===== src/rtl/cia_timer_bank.sv =====
// Bank of NUM_TIMERS CIA-style down-counting interval timers sharing one byte-wide register port.
// Optional counter read snapshot is enabled by defining CIA_TIMER_BANK_SNAPSHOT_EN.
module cia_timer_bank #(
    parameter int unsigned NUM_TIMERS = 4,
    parameter int unsigned WIDTH      = 16,
    parameter int unsigned ADDR_W     = $clog2(NUM_TIMERS) + 3
) (
    input  logic                  clk,
    input  logic                  res_n,
    input  logic                  phi2_dn,
    input  logic                  we,
    input  logic                  rd,
    input  logic [ADDR_W-1:0]     addr,
    input  logic [7:0]            data_i,
    output logic [7:0]            data_o,
    input  logic                  cnt_up,
    input  logic                  cnt,
    output logic [NUM_TIMERS-1:0] ufl,
    output logic [NUM_TIMERS-1:0] pb,
    output logic                  irq_n
);
    localparam int unsigned NB = WIDTH / 8;

    logic [WIDTH-1:0]      latch_q [NUM_TIMERS];
    logic [WIDTH-1:0]      latch_n [NUM_TIMERS];
    logic [WIDTH-1:0]      count_q [NUM_TIMERS];
    logic [WIDTH-1:0]      count_n [NUM_TIMERS];
    logic [7:0]            ctrl_q  [NUM_TIMERS];
    logic [7:0]            ctrl_n  [NUM_TIMERS];
    logic [NUM_TIMERS-1:0] flag_q, flag_n, tff_q, tff_n, pulse_q, pulse_n, pb_n;
    logic [NUM_TIMERS:0]   casc;
    logic [2:0]            off;
    logic [3:0]            ctl;
    logic                  hit, wr_hit, ctrl_wr, do_load, src, tick, uf, irq_c;
`ifdef CIA_TIMER_BANK_SNAPSHOT_EN
    logic [WIDTH-1:0]      snap_q [NUM_TIMERS];
    logic [WIDTH-1:0]      snap_n [NUM_TIMERS];
    logic [NUM_TIMERS-1:0] snap_v_q, snap_v_n;
`endif

    assign off = addr[2:0];

    // Next-state logic; timers are walked in index order so cascaded underflows ripple in one clk.
    always_comb begin
        latch_n = latch_q;
        count_n = count_q;
        ctrl_n  = ctrl_q;
        flag_n  = flag_q;
        tff_n   = tff_q;
        pulse_n = pulse_q;
        pb_n    = '0;
        casc    = '0;
        hit     = 1'b0;
        wr_hit  = 1'b0;
        ctrl_wr = 1'b0;
        do_load = 1'b0;
        ctl     = '0;
        src     = 1'b0;
        tick    = 1'b0;
        uf      = 1'b0;
        irq_c   = 1'b0;
`ifdef CIA_TIMER_BANK_SNAPSHOT_EN
        snap_n   = snap_q;
        snap_v_n = snap_v_q;
`endif
        for (int i = 0; i < int'(NUM_TIMERS); i++) begin
            hit     = ((addr >> 3) == ADDR_W'(i));
            wr_hit  = we && hit;
            ctrl_wr = wr_hit && (off == 3'd4);
            do_load = ctrl_wr && data_i[4];
            ctl     = ctrl_wr ? data_i[3:0] : ctrl_q[i][3:0];
            case (ctl[3:2])
                2'b00:   src = 1'b1;
                2'b01:   src = cnt_up;
                2'b10:   src = casc[i];
                default: src = casc[i] && cnt;
            endcase
            tick      = phi2_dn && ctl[0] && !do_load && src;
            uf        = tick && (count_q[i] == '0);
            casc[i+1] = uf;
            if (tick) count_n[i] = uf ? latch_q[i] : count_q[i] - WIDTH'(1);

            for (int k = 0; k < int'(NB); k++)
                if (wr_hit && (off == 3'(k))) latch_n[i][8*k +: 8] = data_i;
            if (do_load)
                count_n[i] = latch_q[i];
            else if (wr_hit && (off == 3'(NB - 1)) && !ctrl_q[i][0])
                count_n[i] = latch_n[i];

            if (ctrl_wr)            ctrl_n[i] = {data_i[7:5], 1'b0, data_i[3:0]};
            else if (uf && ctl[1])  ctrl_n[i][0] = 1'b0;

            if (ctrl_wr && data_i[0] && !ctrl_q[i][0]) tff_n[i] = 1'b1;
            else if (uf)                               tff_n[i] = !tff_q[i];

            if (uf)           pulse_n[i] = 1'b1;
            else if (phi2_dn) pulse_n[i] = 1'b0;

            if (uf)                                flag_n[i] = 1'b1;
            else if (rd && hit && (off == 3'd5))   flag_n[i] = 1'b0;

            pb_n[i] = ctrl_n[i][6] && (ctrl_n[i][7] ? tff_n[i] : pulse_n[i]);
            irq_c   = irq_c || (flag_q[i] && ctrl_q[i][5]);
`ifdef CIA_TIMER_BANK_SNAPSHOT_EN
            if (rd && hit && (NB > 1)) begin
                if (off == 3'd0) begin
                    snap_n[i]   = count_q[i];
                    snap_v_n[i] = 1'b1;
                end else if (off == 3'(NB - 1)) begin
                    snap_v_n[i] = 1'b0;
                end
            end
`endif
        end
    end

    // Combinational read mux.
    always_comb begin
        data_o = '0;
        for (int i = 0; i < int'(NUM_TIMERS); i++) begin
            if ((addr >> 3) == ADDR_W'(i)) begin
                case (off)
                    3'd4:    data_o = ctrl_q[i];
                    3'd5:    data_o = {6'd0, ctrl_q[i][0], flag_q[i]};
                    default: begin
                        for (int k = 0; k < int'(NB); k++) begin
                            if (off == 3'(k)) begin
                                data_o = 8'(count_q[i] >> (8 * k));
`ifdef CIA_TIMER_BANK_SNAPSHOT_EN
                                if ((k != 0) && snap_v_q[i]) data_o = 8'(snap_q[i] >> (8 * k));
`endif
                            end
                        end
                    end
                endcase
            end
        end
    end

    always_ff @(posedge clk or negedge res_n) begin
        if (!res_n) begin
            for (int i = 0; i < int'(NUM_TIMERS); i++) begin
                latch_q[i] <= '1;
                count_q[i] <= '1;
                ctrl_q[i]  <= '0;
`ifdef CIA_TIMER_BANK_SNAPSHOT_EN
                snap_q[i]  <= '0;
`endif
            end
`ifdef CIA_TIMER_BANK_SNAPSHOT_EN
            snap_v_q <= '0;
`endif
            flag_q  <= '0;
            tff_q   <= '0;
            pulse_q <= '0;
            ufl     <= '0;
            pb      <= '0;
            irq_n   <= 1'b1;
        end else begin
            latch_q <= latch_n;
            count_q <= count_n;
            ctrl_q  <= ctrl_n;
`ifdef CIA_TIMER_BANK_SNAPSHOT_EN
            snap_q   <= snap_n;
            snap_v_q <= snap_v_n;
`endif
            flag_q  <= flag_n;
            tff_q   <= tff_n;
            pulse_q <= pulse_n;
            ufl     <= casc[NUM_TIMERS:1];
            pb      <= pb_n;
            irq_n   <= !irq_c;
        end
    end
endmodule


===== config.mk =====
export PLATFORM = asap7
export DESIGN_NAME = cia_timer_bank
export DESIGN_NICKNAME = d
export VERILOG_FILES = /design/src/rtl/cia_timer_bank.sv
export SDC_FILE = /design/constraint.sdc
export NUM_CORES = 1
export LEC_CHECK = 0
export BUFFER_PORTS_ARGS = -buffer_cell BUFx2_ASAP7_75t_R
export CORE_ASPECT_RATIO = 0.75
export CORE_MARGIN = 1
export CORE_UTILIZATION = 45
export CORNER = TC
export CTS_CLUSTER_DIAMETER = 5
export DETAILED_ROUTE_END_ITERATION = 10
export PLACE_DENSITY = 0.65
export SLEW_MARGIN = 20
export SYNTH_ARGS = -nofsm -noshare
export SYNTH_HDL_FRONTEND = slang
export SYNTH_SLANG_ARGS = --single-unit

===== constraint.sdc =====
# times in ps, capacitances in fF
create_clock -name clk -period 480 [get_ports clk]
set_clock_uncertainty 20 [all_clocks]
set_input_delay 96 -clock clk [delete_from_list [all_inputs] [get_ports clk]]
set_output_delay 96 -clock clk [all_outputs]
set_load 1 [all_outputs]

==> results of run 1 <==
layout make-up:
cell class	instances	area (µm²)	share of cell area, %
repair buffers	230	20.89	9.987
tie cells	177	7.742	3.701
inverters	74	3.324	1.589
well taps	126	3.674	1.756
clock buffers	28	7.203	3.443
clock inverters	4	0.3645	0.1742
multi-input cells	907	98.91	47.28
flip-flops and latches	177	67.10	32.07
routing by layer:
layer	up-vias	GRT usage [%]	share of wire [%]
M5	0	1.618	1.1
M7	-	0	0
M2	8175	31.88	39
M1	5009	-	-
M4	58	3.304	14
M3	1096	22.45	46
M6	0	0	0
cell usage in the layout (no fill, tap or decap), types with 24 or more instances in the layout:
master	instances
AND2x2	57
AND4x1	28
BUFx2	37
AOI211x1	26
AND3x1	40
NOR2x1	55
OAI21x1	43
INVx1	71
OA21x2	90
OR3x1	26
OAI22x1	68
TIEHIx1	177
XNOR2x2	24
OA211x2	84
NAND2x1	104
BUFx3	174
AO21x1	133
DFFASRHQNx1	177
registers in the layout, summed over array words and instances (netlist names):
signal	cells
irq_n	1
ctrl_q	28
latch_q	64
pulse_q	4
count_q	64
tff_q	4
ufl	4
flag_q	4
pb	4
stage by stage:
stage          instance area [µm²]  instances
2_1_floorplan                186.2       1449
5_1_grt                      209.2       1723
4_1_cts                      209.2       1723
3_3_place_gp                 201.6       1691
3_5_place_dp                 201.6       1691
6_report                     209.2       1723
kinds of logic after synthesis:
| family | synth area share [%] |
|---|---|
| buf+inv | 6.832 |
| simple gates | 19.08 |
| flops | 37.70 |
| compound gates | 32.49 |
| other cells | 0.02457 |
| xor+xnor | 3.883 |
worst min-delay path by stage:
stage,endpoint,slack (ps),cells after the start
after global routing,ufl[2],0.6,1
after CTS,ufl[2],5,1
after floorplan,pulse_q[1],33,1
final,ufl[2],4,1
after detailed placement,pulse_q[1],35,1
after global placement,pulse_q[0],34,1
synth_stat cells, types with 14 or more instances:
library cell / instances
BUFx3: 14
XOR2x2: 18
NAND2x1: 104
XNOR2x2: 24
AND4x1: 29
AOI211x1: 26
DFFASRHQNx1: 177
AND2x2: 59
OAI21x1: 43
AND3x1: 41
OAI22x1: 68
AO21x1: 134
OR3x1: 26
AOI21x1: 14
OR2x2: 20
AO221x1: 16
BUFx2: 94
NOR2x1: 56
OA21x2: 90
INVx1: 72
OA211x2: 84
power groups by stage:
stage	Clock, µW	Sequential, µW	Combinational (µW)
2_1_floorplan	0	708	720
3_3_place_gp	0	713	895
3_5_place_dp	0	714	904
4_1_cts	508	707	906
5_1_grt	522	717	945
6_report	505	709	912
==> impl_metrics.sql, run 1 <==
INSERT INTO impl_metrics (metric_group, metric, value, unit) VALUES
('route', 'route.final.wire_length', '4748', 'µm'),
('setup_path', 'r2r_end', 'pb[3]', ''),
('hold_path', 'hold_path.class', 'in -> async', ''),
('timing', 'slew_headroom', '57.86', '%'),
('setup_path', 'r2r_slack', '14', 'ps'),
('route', 'routed_length_on_m4', '655', 'µm'),
('clock_network', 'clk_latency', '83', 'ps'),
('clock_network', 'tritoncts.num_buffers', '17', ''),
('power', 'total_power', '2125', 'µW'),
('timing', 'finalHoldViolations', '0', ''),
('floorplanning', 'die_width', '24.96', 'µm'),
('setup_path', 'timing.critical_path.required', '364', 'ps'),
('synth', 'warnings_synthesis', '1', ''),
('finish', 'antenna_cells_inserted', '0', ''),
('setup_path', 'crit_path_top_delay_cell', 'OA211x2', ''),
('synth', 'synth_top_area_cell', 'DFFASRHQNx1', ''),
('finish', 'finalCoreUtilization', '53.72', '%'),
('power', 'pwr-share-comb', '42.9', '%'),
('power', 'clock_power_share', '23.7', '%'),
('route', 'drt-m2-wl', '1847', 'µm'),
('place', 'globalplace.congestion', '0.6246', ''),
('place', 'hpwl', '3458', 'µm'),
('power', 'p_sw_share', '34.73', '%'),
('power', 'worst_ir_drop_vdd', '4105', 'µV'),
('grt', 'groute.usage.overall', '12.06', '%'),
('setup_path', 'cpLargestDelayFamily', 'buffers and inverters', ''),
('clock_network', 'cts_hold_repair.buffers', '0', ''),
('synth', 'syn_area_per_cell', '0.1398', 'µm²'),
('power', 'power_density', '10160', 'nW/µm²'),
('synth', 'synth.ff_latch_count', '177', ''),
('place', 'port_buffers', '36', ''),
('finish', 'layout-drive-gt1-share', '36.82', '%'),
('synth', 'yosys_most_used_dff', 'DFFASRHQNx1', ''),
('synth', 'synth_sequential_area_ratio', '37.70', '%'),
('synth', 'share_of_the_synthesized_area_in_the_top_cell_type', '37.70', '%'),
('finish', 'nets', '1604', ''),
('timing', 'slew_at_the_pin_closest_to_its_max_slew_limit', '134.8', 'ps'),
('setup_path', 'critPathBufInv', '5', ''),
('setup_path', 'crit_path_end_kind', 'output port', ''),
('setup_path', 'timing.reg2reg.worst_path_depth', '10', ''),
('place', 'dpl_worst_slack', '-12.10', 'ps'),
('power', 'netSwitchingPower', '738.0', 'µW'),
('floorplanning', 'dieHeight', '19.22', 'µm'),
('timing', 'max_freq', '2118', 'MHz'),
('route', 'drt-initial-drc-count', '403', ''),
('setup_path', 'cp-endpoint', 'data_o[7]', ''),
('synth', 'synthTopCellsByArea', 'DFFASRHQNx1 38%, AO21x1 6.6%, OAI22x1 5.6%', ''),
('route', 'dr.pass1.iters', '4', ''),
('clock_network', 'clock_tree.root_cell', 'BUFx8', ''),
('timing', 'final.min_clock_period', '472.1', 'ps'),
('grt', 'grt_max_degree', '49', ''),
('synth', 'yosys.cell_types.count', '44', ''),
('setup_path', 'regToRegStartpoint', 'count_q[0]', ''),
('route', 'drt.antenna.violating_nets', '0', ''),
('clock_network', 'clk_path_buf_depth', '2', ''),
('grt', 'vias_in_the_first_global_route', '12170', ''),
('timing', 'post-route-period-util', '98.36', '%'),
('setup_path', 'setup.worst_path.start', 'addr[0]', ''),
('setup_path', 'cp_num_cells', '10', ''),
('power', 'seq_power_share', '33.4', '%'),
('clock_network', 'clkTransAtPathRegs', '14', 'ps'),
('route', 'vias', '14340', ''),
('outcome', 'run_status', 'finished clean', ''),
('floorplanning', 'start_util', '45.70', '%'),
('timing', 'fin_worst_hold_slack', '3.831', 'ps'),
('route', 'dr_wl_m3', '2190', 'µm'),
('timing', 'setup_tns', '0', 'ps'),
('clock_network', 'post-cts-setup-buffers', '0', ''),
('timing', 'finalMaxSlewViolations', '0', ''),
('setup_path', 'cp-start-kind', 'input port', ''),
('synth', 'syn_inst', '1273', '');
No activity file was read; power rests on OpenSTA's default activity.
==> run 2, diff against run 1 <==
--- a/config.mk
+++ b/config.mk
@@ -10,6 +10,7 @@
 export CORE_MARGIN = 1
 export CORE_UTILIZATION = 45
 export CORNER = TC
+export CTS_BUF_LIST = BUFx8_ASAP7_75t_R BUFx16f_ASAP7_75t_R
 export CTS_CLUSTER_DIAMETER = 5
 export DETAILED_ROUTE_END_ITERATION = 10
 export PLACE_DENSITY = 0.65
==> run 2 against run 1 <==
  * Hold slack improved by 0.87 ps
  * Clock-buffer cell count fell by 8
  * Total power shrank 2.5%
  * Maximum frequency shrank 0.20%
==> impl_metrics.sql, run 2 (synthesis gave the netlist of run 1 again) <==
INSERT INTO impl_metrics (metric_group, metric, value, unit) VALUES
('outcome', 'run_status', 'finished clean', ''),
('grt', 'grt_max_degree', '49', ''),
('place', 'dpl_worst_slack', '-12.10', 'ps'),
('flow_run', 'drv.max_cap_violation_count', '0', ''),
('setup_path', 'timing.critical_path.required', '364', 'ps'),
('clock_network', 'clock_tree.root_cell', 'BUFx8', ''),
('power', 'total_power', '2073', 'µW'),
('clock_network', 'cts_max_level', '4', ''),
('finish', 'layout-drive-gt1-share', '36.69', '%'),
('route', 'routed_via_density', '8.341', ''),
('power', 'worst_ir_drop_vdd', '3948', 'µV'),
('place', 'hpwl', '3458', 'µm'),
('grt', 'globalRouteOverflowTotal', '0', ''),
('timing', 'slew_at_the_pin_closest_to_its_max_slew_limit', '136.0', 'ps'),
('grt', 'vias_in_the_first_global_route', '12140', ''),
('timing', 'final.min_clock_period', '473.1', 'ps'),
('clock_network', 'cts_tree', 'built', ''),
('setup_path', 'cp-start-kind', 'input port', ''),
('clock_network', 'tritoncts.num_buffers', '17', ''),
('finish', 'filler_cell_count', '2001', ''),
('floorplanning', 'placementRows', '63', ''),
('finish', 'most-common-layout-cells', '177 x DFFASRHQNx1, 177 x TIEHIx1, 174 x BUFx3', ''),
('finish', 'antenna_cells_inserted', '0', ''),
('place', 'port_buffers', '36', ''),
('setup_path', 'worst-path-max-fanout', '23', ''),
('floorplanning', 'pin_count', '37', ''),
('place', 'globalplace.congestion', '0.6246', ''),
('finish', 'nets', '1604', ''),
('timing', 'endpoints_failing_setup', '0', ''),
('route', 'vias', '14370', ''),
('floorplanning', 'start_util', '45.70', '%'),
('setup_path', 'r2r_slack', '13', 'ps'),
('route', 'dr.pass1.iters', '4', ''),
('power', 'power_density', '9953', 'nW/µm²'),
('timing', 'slew_headroom', '57.51', '%'),
('clock_network', 'clk_latency', '83', 'ps'),
('setup_path', 'worstPathArrival', '357', 'ps'),
('setup_path', 'timing.reg2reg.worst_path_depth', '10', ''),
('route', 'drt-initial-drc-count', '380', ''),
('finish', 'layout.area.seq', '67.10', 'µm²'),
('grt', 'grt_first_pass_wirelength', '7084', 'µm'),
('floorplanning', 'die_area', '479.9', 'µm²'),
('setup_path', 'crit_path_end_kind', 'output port', ''),
('finish', 'multi_input_logic_area', '98.91', 'µm²'),
('finish', 'layout_top_registers', 'count_q: 64 flops, latch_q: 64 flops, ctrl_q: 28 flops', ''),
('clock_network', 'post-cts-setup-buffers', '0', ''),
('timing', 'post-route-worst-setup-slack', '6.892', 'ps'),
('finish', 'layout_area_growth_over_synthesis', '17.01', '%'),
('floorplanning', 'dieHeight', '19.22', 'µm'),
('timing', 'grt_setup_unrepaired', 'no', ''),
('timing', 'finalHoldViolations', '0', ''),
('hold_path', 'hold_path.class', 'in -> async', ''),
('clock_network', 'clk_path_buf_depth', '2', ''),
('clock_network', 'cts_hold_repair.buffers', '0', ''),
('grt', 'groute.usage.overall', '12.03', '%'),
('floorplanning', 'die_width', '24.96', 'µm'),
('timing', 'finalMaxSlewViolations', '0', ''),
('setup_path', 'crit_type', 'in -> out', ''),
('route', 'route.final.wire_length', '4759', 'µm'),
('floorplanning', 'fp.coreArea', '389.5', 'µm²'),
('clock_network', 'tritoncts_num_sinks', '177', ''),
('power', 'power.leakage', '0.1656', 'µW'),
('route', 'drt.antenna.violating_nets', '0', ''),
('timing', 'post-route-period-util', '98.56', '%'),
('route', 'wl_per_cell', '2.762', 'µm'),
('route', 'detail_route.drc_violations', '0', ''),
('clock_network', 'clkTransAtPathRegs', '14', 'ps'),
('timing', 'max_freq', '2114', 'MHz');
==> run 2: changes by cell type in the layout (fill, tap and decap cells not counted), sizes merged <==
cell | before | now
INV | 78 | 86
BUF | 258 | 250
==> run 2: routing by layer <==
| metal | vias up | GRT usage, % | wire [µm] |
|---|---|---|---|
| M3 | 1125 | 22.42 | 2200 |
| M2 | 8174 | 31.77 | 1864 |
| M1 | 5009 | - | - |
| M7 | - | 0 | 0 |
| M4 | 60 | 3.279 | 636 |
| M6 | 0 | 0 | 3 |
| M5 | 4 | 1.618 | 54 |
==> run 2: per-stage QoR <==
stage	TNS, ps	std cells	util [%]	hold WS [ps]	instance area [µm²]
5_1_grt	0	1723	53.48	1.027	208.3
3_3_place_gp	-128.7	1691	51.76	34.31	201.6
6_report	0	1723	53.48	4.696	208.3
3_5_place_dp	-238.9	1691	51.76	34.95	201.6
2_1_floorplan	-0.7876	1449	-	33.23	186.2
4_1_cts	0	1723	53.46	4.216	208.2
==> run 2: layout make-up <==
class | instances | area share (%)
multi-input cells | 907 | 47.49
repair buffers | 230 | 10.03
tie cells | 177 | 3.717
well taps | 126 | 1.764
clock buffers | 20 | 2.800
clock inverters | 12 | 0.3850
inverters | 74 | 1.596
flip-flops and latches | 177 | 32.22
==> run 2: worst paths after layout <==
kind / start / end
worst max-delay path: addr[0] / data_o[6]
worst min-delay path: res_n / ufl[2]
worst max register to register: count_q[0] / pb[3]
worst min register to register: pulse_q[1] / pulse_q[1]
max in group asynchronous: res_n / count_q[60]
min in group clk: phi2_dn / pulse_q[1]
==> run 2: power breakdown <==
group	switching [µW]	internal, µW	leakage, µW
logic	413	498	0.124
clock network	189	264	0.00993
registers	136	573	0.0315
==> run 2: what timing repair did <==
item                                    4_1_cts  5_1_grt
hold endpoints to repair                      0        0
endpoints found under the setup margin        0        2
gates resized for setup                       0        1
==> run 2: critical path, stage by stage <==
cell and delay, ps:
BUFx2 22, BUFx3 24, BUFx6f 28, NAND2x1 26, BUFx6f 25, OA21x2 24, OAI21x1 14, OA211x2 38
OA21x2 27, BUFx2 20
